===== config.mk =====
export PLATFORM = asap7
export DESIGN_NAME = ntt_pass_sequencer
export DESIGN_NICKNAME = d
export VERILOG_FILES = /design/src/rtl/ntt_pass_sequencer_pkg.sv /design/src/rtl/ntt_pass_sequencer_wb_delay_line.sv /design/src/rtl/ntt_pass_sequencer.sv
export SDC_FILE = /design/constraint.sdc
export NUM_CORES = 1
export LEC_CHECK = 0
export ABC_AREA = 1
export BUFFER_PORTS_ARGS = -buffer_cell BUFx3_ASAP7_75t_R
export CELL_PAD_IN_SITES_DETAIL_PLACEMENT = 0
export CELL_PAD_IN_SITES_GLOBAL_PLACEMENT = 1
export CORE_ASPECT_RATIO = 1.2
export CORE_MARGIN = 1
export CORE_UTILIZATION = 48
export CORNER = WC
export CTS_BUF_LIST = BUFx4_ASAP7_75t_R BUFx8_ASAP7_75t_R
export DETAILED_ROUTE_END_ITERATION = 8
export GPL_TIMING_DRIVEN = 0
export PLACE_DENSITY = 0.87
export SYNTH_ARGS = -nofsm -noshare
export SYNTH_HDL_FRONTEND = slang
export SYNTH_SLANG_ARGS = --single-unit

===== constraint.sdc =====
# times in ps, capacitances in fF
create_clock -name clk -period 880 [get_ports clk]
set_clock_uncertainty 5 [all_clocks]
set_input_delay 176 -clock clk [delete_from_list [all_inputs] [get_ports clk]]
set_output_delay 176 -clock clk [all_outputs]
set_load 2 [all_outputs]

===== src/rtl/ntt_pass_sequencer_pkg.sv =====
// Shared definitions for the NTT pass sequencer: polynomial geometry, mode and
// resolver codes, sequencer states and round-count helpers.
package ntt_pass_sequencer_pkg;

    localparam int unsigned DILITHIUM_N    = 256;
    localparam int unsigned NTT_ROUNDS     = 4;
    // Four coefficients per RAM word.
    localparam int unsigned WORDS_PER_POLY = DILITHIUM_N / 4;

    typedef enum logic [2:0] {
        ModeFwdNtt = 3'd0,
        ModeInvNtt = 3'd1,
        ModeMult   = 3'd2,
        ModeAdd    = 3'd3,
        ModeSub    = 3'd4
    } ntt_mode_e;

    typedef enum logic [1:0] {
        ResDecodeTrue = 2'd0,
        ResEncodeTrue = 2'd1,
        ResStandard   = 2'd2
    } mode_resolver_e;

    typedef enum logic [2:0] {
        StIdle,
        StInit,
        StRun,
        StDrain,
        StDone
    } seq_state_e;

    function automatic logic is_ntt_mode(input logic [2:0] m);
        return (m == ModeFwdNtt) || (m == ModeInvNtt);
    endfunction

    // Index of the final round for a command: NTT modes sweep the RAM once per round.
    function automatic logic [1:0] last_round(input logic [2:0] m);
        return is_ntt_mode(m) ? 2'(NTT_ROUNDS - 1) : 2'd0;
    endfunction

endpackage


===== src/rtl/ntt_pass_sequencer_wb_delay_line.sv =====
// Write-back delay line: a DEPTH-stage shift register carrying {valid, addr}.
// All stages clear on synchronous reset so an aborted command leaves no writes behind.
module ntt_pass_sequencer_wb_delay_line #(
    parameter int unsigned DEPTH = 10,
    parameter int unsigned W     = 7
) (
    input  logic         clk,
    input  logic         rst,
    input  logic [W-1:0] din,
    output logic [W-1:0] dout
);

    logic [W-1:0] stage_q [DEPTH];

    always_ff @(posedge clk) begin
        if (rst) begin
            for (int i = 0; i < int'(DEPTH); i++) begin
                stage_q[i] <= '0;
            end
        end else begin
            stage_q[0] <= din;
            for (int i = 1; i < int'(DEPTH); i++) begin
                stage_q[i] <= stage_q[i-1];
            end
        end
    end

    assign dout = stage_q[DEPTH-1];

endmodule


===== src/rtl/ntt_pass_sequencer.sv =====
// Command sequencer for the NTT address unit: issues 64 reads per round, forms delayed
// write-backs and drains between rounds. Optional protocol checker under NTT_SEQ_CHECK_EN.
module ntt_pass_sequencer
    import ntt_pass_sequencer_pkg::*;
#(
    parameter int unsigned PIPE_LAT = 10,
    parameter int unsigned ADDR_W   = 6
) (
    input  logic              clk,
    input  logic              rst,
    input  logic              start,
    input  logic [2:0]        mode,
    input  logic [1:0]        mode_resolver,
    output logic              busy,
    output logic              done,
    output logic              au_rst,
    output logic              au_en,
    output logic [2:0]        au_mode,
    output logic [1:0]        au_mode_resolver,
    input  logic [ADDR_W-1:0] au_ram_addr,
    input  logic              au_round_done,
    input  logic              au_done,
    output logic              rd_en,
    output logic [ADDR_W-1:0] rd_addr,
    output logic              wr_en,
    output logic [ADDR_W-1:0] wr_addr,
    output logic              err
);

    localparam int unsigned       DL_W       = ADDR_W + 1;
    localparam logic [ADDR_W-1:0] LAST_WORD  = ADDR_W'(WORDS_PER_POLY - 1);
    localparam logic [4:0]        DRAIN_LAST = 5'(PIPE_LAT - 1);

    seq_state_e        state_q, state_d;
    logic [1:0]        round_q, round_d;
    logic [ADDR_W-1:0] cnt_q, cnt_d;
    logic [4:0]        drain_q, drain_d;
    logic [2:0]        mode_q, mode_d;
    logic [1:0]        res_q, res_d;

    always_ff @(posedge clk) begin
        if (rst) begin
            state_q <= StIdle;
            round_q <= '0;
            cnt_q   <= '0;
            drain_q <= '0;
            mode_q  <= '0;
            res_q   <= '0;
        end else begin
            state_q <= state_d;
            round_q <= round_d;
            cnt_q   <= cnt_d;
            drain_q <= drain_d;
            mode_q  <= mode_d;
            res_q   <= res_d;
        end
    end

    always_comb begin
        state_d = state_q;
        round_d = round_q;
        cnt_d   = cnt_q;
        drain_d = drain_q;
        mode_d  = mode_q;
        res_d   = res_q;
        unique case (state_q)
            StIdle: begin
                if (start && (mode <= ModeSub)) begin
                    state_d = StInit;
                    mode_d  = mode;
                    res_d   = mode_resolver;
                    round_d = '0;
                    cnt_d   = '0;
                end
            end
            StInit: state_d = StRun;
            StRun: begin
                cnt_d = cnt_q + 1'b1;
                if (cnt_q == LAST_WORD) begin
                    cnt_d   = '0;
                    drain_d = '0;
                    state_d = StDrain;
                end
            end
            StDrain: begin
                drain_d = drain_q + 1'b1;
                // The last write-back of the round lands in this final drain cycle.
                if (drain_q == DRAIN_LAST) begin
                    if (round_q == last_round(mode_q)) begin
                        state_d = StDone;
                    end else begin
                        round_d = round_q + 2'd1;
                        state_d = StRun;
                    end
                end
            end
            StDone: state_d = StIdle;
            default: state_d = StIdle;
        endcase
    end

    // Outputs are forced to their reset values while rst is held.
    assign rd_en            = (state_q == StRun) && !rst;
    assign au_en            = rd_en;
    assign rd_addr          = rd_en ? au_ram_addr : '0;
    assign busy             = (state_q != StIdle) && !rst;
    assign done             = (state_q == StDone) && !rst;
    assign au_rst           = rst || (state_q == StInit);
    assign au_mode          = mode_q;
    assign au_mode_resolver = res_q;

    logic [DL_W-1:0] dl_in, dl_out;

    assign dl_in = {rd_en, rd_addr};

    ntt_pass_sequencer_wb_delay_line #(
        .DEPTH (PIPE_LAT),
        .W     (DL_W)
    ) u_wb_delay_line (
        .clk  (clk),
        .rst  (rst),
        .din  (dl_in),
        .dout (dl_out)
    );

    assign wr_en   = dl_out[DL_W-1] && !rst;
    assign wr_addr = rst ? '0 : dl_out[ADDR_W-1:0];

`ifdef NTT_SEQ_CHECK_EN
    logic err_q;
    logic first_drain;
    logic viol;

    always_comb begin
        first_drain = (state_q == StDrain) && (drain_q == '0);
        viol        = 1'b0;
        if ((state_q != StIdle) && is_ntt_mode(mode_q) && (au_round_done != first_drain)) begin
            viol = 1'b1;
        end
        if (au_done != (first_drain && (round_q == last_round(mode_q)))) begin
            viol = 1'b1;
        end
        if ((state_q == StIdle) && start && (mode > ModeSub)) begin
            viol = 1'b1;
        end
    end

    always_ff @(posedge clk) begin
        if (rst) begin
            err_q <= 1'b0;
        end else if (viol) begin
            err_q <= 1'b1;
        end
    end

    assign err = err_q && !rst;
`else
    logic unused_au_status;
    assign unused_au_status = au_round_done ^ au_done;
    assign err              = 1'b0;
`endif

endmodule


# Yosys cells after proc, flatten, opt, wreduce, memory -nomap -nowiden
# Memories as Yosys holds them, arrays and structs flattened.
# Index checks and enable logic that the tools add are counted.
# op_classes
add_sub_neg	3
mul	0
div	0
n_lt_le_gt_ge	1
n_eq_ne	12
shifts	0
mux	30
n_bitwise	10
reduce_logical	19
# ops
cell	count
$mux 7	10
$mux 6	4
$mux 3	4
$pmux 3 s4	1
$pmux 6 s2	1
$or 1x1->1	10
$pmux 5 s2	1
$mux 2	4
$ne 2x2->1 const B	4
$add 6x1->6 const B	1
$eq 3x1->1 const B	2
$eq 3x2->1 const B	2
$eq 6x6->1 const B	1
$logic_not 3->1	2
$reduce_and 2->1	3
$reduce_bool 2->1	3
$add 5x1->5 const B	1
$eq 5x4->1 const B	1
$logic_and 1x1->1	5
$mux 5	1
$pmux 2 s2	1
$reduce_and 4->1	1
$eq 3x3->1 const B	1
$le 3x3->1 const B	1
other kinds (7)	10
# totals
ff_bits	21
latch_bits	0
ram_bits	70
mem_bits_ro	0
in_bits	16
elab_cells	82
mem_count	1
# memory_table
memory	depth	word_bits	read_ports	rd_clocked_by_memory_dff	wr	line	rtl
u_wb_delay_line.stage_q	10	7	10	0	10	ntt_pass_sequencer_wb_delay_line.sv:13	logic [W-1:0] stage_q [DEPTH];

# Logic depth before layout (Yosys ltp)
# Gate-level depths: netlist of the first run.
# logic_depth
word_depth	7
mapped_depth	8
ltp_nobuf	7

# Modules after synthesis
# From an unflattened synthesis of the first run, not the netlist that was laid out.
# unflattened
hier_cells	344
hier_area_um2	55.112
# modules_own_cells
mod	n_inst	cells_each	area_each_um2	seq_area_each_um2
ntt_pass_sequencer_wb_delay_line	1	169	33.840	20.412
ntt_pass_sequencer	1	175	21.272	6.124

# Worst setup path after synthesis of the first run
# No wires, ideal clock.
# synth_path
path_type	input port to output port
start	input port rst
end	output port rd_en
arrival_time_ps	417.9
t_required_ps	699.0
path_slack_ps	281.1
stages	5
n_path_buf	3
cell_sequence	BUFx2 > INVx1 > BUFx2 > AND3x1 > BUFx2
# synth_between
elab_chain_len	2
# synth_rtl
element	line	rtl
start: declaration	ntt_pass_sequencer.sv:10	input logic rst,
$logic_not 1->1	ntt_pass_sequencer.sv:103	assign rd_en = (state_q == StRun) && !rst;
$logic_and 1x1->1	ntt_pass_sequencer.sv:103	
end: declaration	ntt_pass_sequencer.sv:23	output logic rd_en,
# Every way passes these cells.

# Worst setup path in the final report of the first run
# layout_path
start	register state_q[1]
end	output port rd_addr[1]
# layout_between
elab_chain_len	3
# layout_rtl
element	line	rtl
start: declaration	ntt_pass_sequencer.sv:34	seq_state_e state_q, state_d;
start signal: assignment	ntt_pass_sequencer.sv:43	state_q <= StIdle;
start signal: assignment	ntt_pass_sequencer.sv:50	state_q <= state_d;
$eq 3x2->1	ntt_pass_sequencer.sv:103	
$logic_and 1x1->1	ntt_pass_sequencer.sv:103	
$mux 6	ntt_pass_sequencer.sv:105	assign rd_addr = rd_en ? au_ram_addr : '0;
end: declaration	ntt_pass_sequencer.sv:24	output logic [ADDR_W-1:0] rd_addr,
# Every way passes these cells.

==> flow_summary.ini, run 1 <==
[outcome]
status = complete, no violations

[yosys]
syn_avg_cell_area_um2 = 0.148
ys_seq_area_share_pct = 54.7
yosysUniqueCellTypes = 26
synth_area_um2 = 48.5
synthCells = 328
ys_ff_latch = 91
synth_nets = 344
synth_warnings = 2

[power]
irDropWorstVdd_mv = 1.16
p_per_area_nw_per_um2 = 3130
power_uw = 175
total_leakage_power_nw = 661

[clock_network]
root_buffer = BUFx4
clk_latency_ps = 94
cts_sinks = 91
cts_resized = 0
clockBufferDepth = 2
cts_setup_buffers = 0
cts_tree = done
hold_buffers = 0
cts_made_buffers = 9
htreeDepth = 3
clkTransAtPathRegs_ps = 41

[placement]
dp_slack_ps = 236
post-dp-hpwl_um = 467
gp_congestion = 0.513
io_buffers = 35

[floorplanning]
pin_count = 40
row_count = 40
design.core.area_um2 = 98.6
initial_utilization_pct = 49.2
die_w_um = 11.2
die_area_um2 = 145
die_h_um = 13.0

[timing]
rsz0062_at_grt = no
setup_viol = 0
fin_ws_ps = 229
fmax_mhz = 1540
period_needed_ps = 651
period_share_pct = 74.0
worst_slew_pin_slew_ps = 117
setup_tns_ps = 0
slew-limit-headroom_pct = 63.3
slew_violations = 0
hold_viol_final = 0

[cells_and_area]
drive_above_1_share_pct = 26.2
fin_nets = 390
diodes = 0
syn2layout_area_growth_pct = 14.9

[detailed_routing]
wire_per_inst_um = 1.37
drc = 0
wl_m4_um = 45
dr.first_iter.drc_count = 20
drt_wl_total_um = 629
num_vias = 2583
ant_nets = 0
wl_m2_um = 252
m3_wirelength_um = 309
firstDrtPassIters = 3
via_per_inst = 5.64

[global_routing]
grt-ovfl-total = 0
grt_pass1_wl_mm = 1.10
grt_pass1_vias = 2606
grt_usage_pct = 5.94
grt_max_degree = 16

[critical_path]
path_class = flip-flop to output port
cp_max_fo = 10
crit_arrival_ps = 470
worstSetupEndpointType = output port
critPathLaunchType = flip-flop
critPathRequiredTime_ps = 699

[run]
cap_violations = 0

[min_path]
hold_path_class = flip-flop to flip-flop
## state kept, by name (all words and copies together) (netlist names)
| register | flops |
|---|---|
| drain_q | 5 |
| au_mode_resolver | 2 |
| u_wb_delay_line.stage_q | 70 |
| cnt_q | 6 |
| state_q | 3 |
| round_q | 2 |
| au_mode | 3 |
## area by class of cell
cell class / count / area, um^2
Clock buffer: 11 / 1.20
Fill cell: 495 / 42.8
Tie cell: 1 / 0.0437
Sequential cell: 91 / 26.5
Inverter: 25 / 1.20
Clock inverter: 4 / 0.627
Tap cell: 80 / 2.33
Buffer: 16 / 1.33
Multi-Input combinational cell: 195 / 19.4
Timing Repair Buffer: 35 / 3.06
## per-layer routing
metal,track usage [%],vias to the layer above,part of all wire (%)
M1,-,1117,-
M7,0,-,0
M2,12.0,1366,40
M6,0,0,0
M5,2.43,0,3.5
M4,2.94,30,7.2
M3,11.8,70,49
## synthesized netlist by cell type, drive strengths merged
cell | number | share of area [%]
DFFHQN | 91 | 55
NOR2 | 87 | 16
INV | 25 | 2.5
AND3 | 18 | 3.5
NAND2 | 18 | 3.6
AOI21 | 16 | 3.8
BUF | 16 | 2.7
OA21 | 15 | 3.2
AO21 | 12 | 2.2
OAI21 | 9 | 2.2
NAND3 | 6 | 2.3
AND2 | 5 | 1.0
OR3 | 3 | 0.54
XOR2 | 3 | 0.99
NOR3 | 2 | 0.66
AND4 | 1 | 0.21
TIELO | 1 | 0.090
## per-stage QoR
stage                     area, um^2  hold slack, ps  instances  util (%)
after floorplan                 48.5            61.7        328         -
after global placement          53.9            63.2        443      54.7
after detailed placement        53.9            63.2        443      54.7
after CTS                       55.7            61.4        458      56.6
after global routing            55.7            62.6        458      56.6
final                           55.7            60.9        458      56.6
## cell families (layout without fill, tap and decap cells)
| kind of cell | count (synthesis) | count (layout) | synth area share, % |
|---|---|---|---|
| buffers and inverters | 41 | 91 | 5.20 |
| xor gates and xnor gates | 3 | 3 | 0.992 |
| DFF | 91 | 91 | 54.7 |
| and+or+nand+nor | 140 | 140 | 27.7 |
| AOI/OAI and AO/OA | 52 | 52 | 11.3 |
| other | 1 | 1 | 0.0901 |
## cell usage in the layout, fill, tap and decap left out
| cell | n |
|---|---|
| AND2x2 | 4 |
| AND2x4 | 1 |
| AND3x1 | 17 |
| AND3x4 | 1 |
| AND4x1 | 1 |
| AO21x1 | 12 |
| AOI21x1 | 16 |
| BUFx2 | 13 |
| BUFx3 | 36 |
| BUFx4 | 10 |
| BUFx6f | 2 |
| BUFx8 | 1 |
| CKINVDCx5p33 | 1 |
| DFFHQNx1 | 91 |
| INVx1 | 22 |
| INVx3 | 2 |
| INVx4 | 2 |
| INVx5 | 1 |
| INVx6 | 1 |
| NAND2x1 | 15 |
| NAND2x2 | 3 |
| NAND3x1 | 5 |
| NAND3x2 | 1 |
| NOR2x1 | 85 |
| NOR2x2 | 2 |
| NOR3x1 | 2 |
| OA21x2 | 15 |
| OAI21x1 | 9 |
| OR3x1 | 3 |
| TIELOx1 | 1 |
| XOR2x2 | 3 |
## critical path, stage by stage (launching register included)
cell and delay [ps]:
DFFHQNx1 128, INVx1 42, AND3x1 48, BUFx6f 34
BUFx2 48, AND3x1 46, BUFx3 30
## worst paths after layout
check                           cells after the start  slack (ps)                            from                             end
worst max-delay path                                6         229                      state_q[1]                      rd_addr[1]
worst min-delay path                                1          61  u_wb_delay_line.stage_q[0][22]  u_wb_delay_line.stage_q[0][29]
worst max register to register                      7         478                      state_q[1]                      state_q[2]
worst min register to register                      1          61  u_wb_delay_line.stage_q[0][22]  u_wb_delay_line.stage_q[0][29]
## report_power, final
part | switching [mW] | total (mW) | leakage [nW] | internal (mW)
clock | 0.0320 | 0.0535 | 27.0 | 0.0215
sequential | 0.00149 | 0.100 | 230 | 0.0985
combinational | 0.0118 | 0.0208 | 404 | 0.00858
total | 0.0453 | 0.175 | 661 | 0.129
Power figures use the tool's default switching activity.
==> run 2: changes to the inputs <==
--- a/config.mk
+++ b/config.mk
@@ -5,18 +5,18 @@
 export SDC_FILE = /design/constraint.sdc
 export NUM_CORES = 1
 export LEC_CHECK = 0
-export ABC_AREA = 1
+export ABC_AREA = 0
 export BUFFER_PORTS_ARGS = -buffer_cell BUFx3_ASAP7_75t_R
 export CELL_PAD_IN_SITES_DETAIL_PLACEMENT = 0
 export CELL_PAD_IN_SITES_GLOBAL_PLACEMENT = 1
 export CORE_ASPECT_RATIO = 1.2
 export CORE_MARGIN = 1
-export CORE_UTILIZATION = 48
+export CORE_UTILIZATION = 44
 export CORNER = WC
 export CTS_BUF_LIST = BUFx4_ASAP7_75t_R BUFx8_ASAP7_75t_R
 export DETAILED_ROUTE_END_ITERATION = 8
 export GPL_TIMING_DRIVEN = 0
-export PLACE_DENSITY = 0.87
+export PLACE_DENSITY = 0.85
 export SYNTH_ARGS = -nofsm -noshare
 export SYNTH_HDL_FRONTEND = slang
 export SYNTH_SLANG_ARGS = --single-unit
==> constraint.sdc (replaced) <==
# times in ps, capacitances in fF
create_clock -name clk -period 540 [get_ports clk]
set_clock_uncertainty 5 [all_clocks]
set_input_delay 108 -clock clk [delete_from_list [all_inputs] [get_ports clk]]
set_output_delay 108 -clock clk [all_outputs]
set_load 2 [all_outputs]
==> run 2 against run 1 <==
  * Sequential cell count did not move
  * Power up 52%
  * Wire length down 12%
  * Count of clock-buffer cells in the layout fell by 1
  * Register-to-register slack got worse by 350 ps
  * Die area is 1.3% higher
  * Synthesized area shrank 6.9%
  * Clock power rose by 54%
  * Largest cell class unchanged
  * Largest power group unchanged
==> flow_summary.ini, run 2 <==
[power]
irDropWorstVdd_mv = 1.59
p_per_area_nw_per_um2 = 5040
power_frac_seq_pct = 60.6
swShare_pct = 24.3
p_int_uw = 200
p_comb_share_pct = 8.3
p_switching_uw = 64.3
total_leakage_power_nw = 643
p_clk_share_pct = 31.1

[outcome]
status = complete, no violations

[clock_network]
cts_sinks = 91
htreeDepth = 3
cts_tree = done
clockBufferDepth = 2
root_buffer = BUFx4
clkTransAtPathRegs_ps = 41
hold_buffers = 0
clk_latency_ps = 93
cts_made_buffers = 9

[yosys]
synth_area_um2 = 45.2
synth_warnings = 2
yosysTopAreaCell = DFFHQNx1
synth_area_leaders = DFFHQNx1 (59%), NOR2x1 (15%), AND2x2 (2.9%), BUFx2 (2.9%), OR3x1 (2.1%)
yosysUniqueCellTypes = 28
synthArstFlopShare_pct = 0
yosysTopAreaCellShare_pct = 58.7
synthFlopType = DFFHQNx1
ys_ff_latch = 91
synthCells = 297
synth_most_common_cell = DFFHQNx1
netlist_top_cells_count = DFFHQNx1 (91), NOR2x1 (75), BUFx2 (18), INVx1 (17), AND2x2 (15)
synth_nets = 313
syn_avg_cell_area_um2 = 0.152
ys_seq_area_share_pct = 58.7

[cells_and_area]
final_cell_mix = DFFHQNx1 (91), NOR2x1 (74), BUFx3 (36), BUFx2 (19), INVx1 (17)
fin_cells = 430
largest_reg_flops = 70
diodes = 0
drive_above_1_share_pct = 32.6
final_common_cell = DFFHQNx1
syn2layout_area_growth_pct = 16.1
multi_input_area_um2 = 16.1
top_register = u_wb_delay_line.stage_q
fillCellCount = 519
final_core_util_pct = 52.9
reg_top3 = u_wb_delay_line.stage_q: 70 flops, cnt_q: 6 flops, drain_q: 5 flops
fin_nets = 362
design_area_um2 = 52.5
ff_latch_area_um2 = 26.5

[critical_path]
path_class = flip-flop to output port
cp_cell_sequence = BUFx6f > NAND2x2 > OR2x2 > NOR2x2 > BUFx4f > BUFx3
crit_path_max_incr_delay_ps = 89
r2r_setup_slack_ps = 130
worstSetupEndpointType = output port
r2r_start = cnt_q[2]
r2r_cells = 5
crit_cells = 6
critPathLaunchType = flip-flop
critPathBufInv = 3
critPathRequiredTime_ps = 427
crit_arrival_ps = 403
critPathSlowestCell = DFFHQNx1
cp_max_fo = 9
rr_endpoint = state_q[0]
crit_family = buffers and inverters

[min_path]
hp-start = au_ram_addr[3]
whs_path_depth = 2
whs_endpoint = u_wb_delay_line.stage_q[0][3]
hold_path_class = primary input to flip-flop

[global_routing]
grt-ovfl-total = 0
grt_pass1_wl_um = 949
grt_max_degree = 16
grt_usage_pct = 5.06
grt_pass1_vias = 2383

[detailed_routing]
firstDrtPassIters = 3
dr.first_iter.drc_count = 59
drc = 0
wire_per_inst_um = 1.28
ant_nets = 0
drt_wl_total_um = 551
via_per_inst = 5.50
num_vias = 2367

[timing]
period_needed_ps = 516
hold_slack_ps = 34.3
worst_slew_pin_slew_ps = 112
period_share_pct = 95.5
rsz0062_at_grt = no
slew_violations = 0
setup_tns_ps = 0
slew-limit-headroom_pct = 65.0
setup_viol = 0
fmax_mhz = 1940
hold_viol_final = 0

[placement]
place_area_um2 = 50.7
dp.cells = 413
post-dp-hpwl_um = 401
gp_congestion = 0.497
io_buffers = 36

[floorplanning]
die_area_um2 = 147
initial_utilization_pct = 45.6
design.core.area_um2 = 99.1
pin_count = 40
row_count = 40
die_h_um = 13.1
die_w_um = 11.3

[run]
cap_violations = 0
==> run 2: cell count changes in the layout (fill, tap and decap cells not counted), moves of 8 or more <==
cell     delta
OA21x2     -14
AND3x1     -12
AND2x2     +11
AOI21x1    -11
NOR2x1     -11
AO21x1     -10
OR2x2       +8
OR3x1       +8
==> run 2: cell families (layout without fill, tap and decap cells) <==
kind of cell,Yosys count,count (layout),share of synthesized area [%]
AO/OA/AOI/OAI,26,26,7.03
XOR/XNOR,1,1,0.355
buffers and inverters,39,92,5.84
flip-flops,91,91,58.7
other,1,1,0.0968
AND/OR/NAND/NOR,139,139,28.0
==> run 2: layout make-up <==
type	count	area share, %
sequential	91	50.6
multi-input combinational	166	30.7
timing repair buffer	39	6.50
tap	80	4.44
buffer	21	3.47
clock buffer	10	1.94
inverter	17	1.42
clock inverter	5	0.917
tie	1	0.0833
==> run 2: timing repair <==
action                     in CTS  in global routing
setup endpoints to repair       8                  7
setup buffers                   1                  2
gates resized for setup         1                  2
pin swaps                       0                  1
==> run 2: worst register-to-register path, stage by stage (launching register included) <==
cell      delay, ps
DFFHQNx1        101
OR2x2            50
OR5x1            83
AOI211x1         60
AO221x1          65
AND2x4           30
==> run 2: routing by layer <==
metal | wire (um) | global-route usage [%]
M2 | 208 | 9.68
M3 | 275 | 10.4
M4 | 46 | 2.47
M5 | 21 | 2.36
M6 | 0 | 0
M7 | 0 | 0
==> run 2: how the worst max path moves through the flow <==
stage | start | to | slack [ps]
3_3_place_gp | rst | done | 66
4_1_cts | state_q[0] | rd_addr[4] | 10
2_1_floorplan | state_q[2] | rd_addr[0] | 119
3_5_place_dp | rst | done | 68
6_report | state_q[0] | au_en | 24
5_1_grt | state_q[0] | au_en | 9
==> run 2: power by group through the flow <==
stage | Clock, mW | Combinational [mW] | Sequential [mW]
6_report | 0.0824 | 0.0219 | 0.160
5_1_grt | 0.0891 | 0.0231 | 0.160
4_1_cts | 0.0846 | 0.0218 | 0.160
3_5_place_dp | 0 | 0.0217 | 0.167
3_3_place_gp | 0 | 0.0216 | 0.167
2_1_floorplan | 0 | 0.0158 | 0.167
==> run 2: metrics by stage <==
step	setup slack [ps]	power (mW)
floorplan	119	0.183
global placement	65.7	0.189
detailed placement	68.1	0.189
CTS	9.83	0.267
global route	8.71	0.273
finish	24.2	0.265
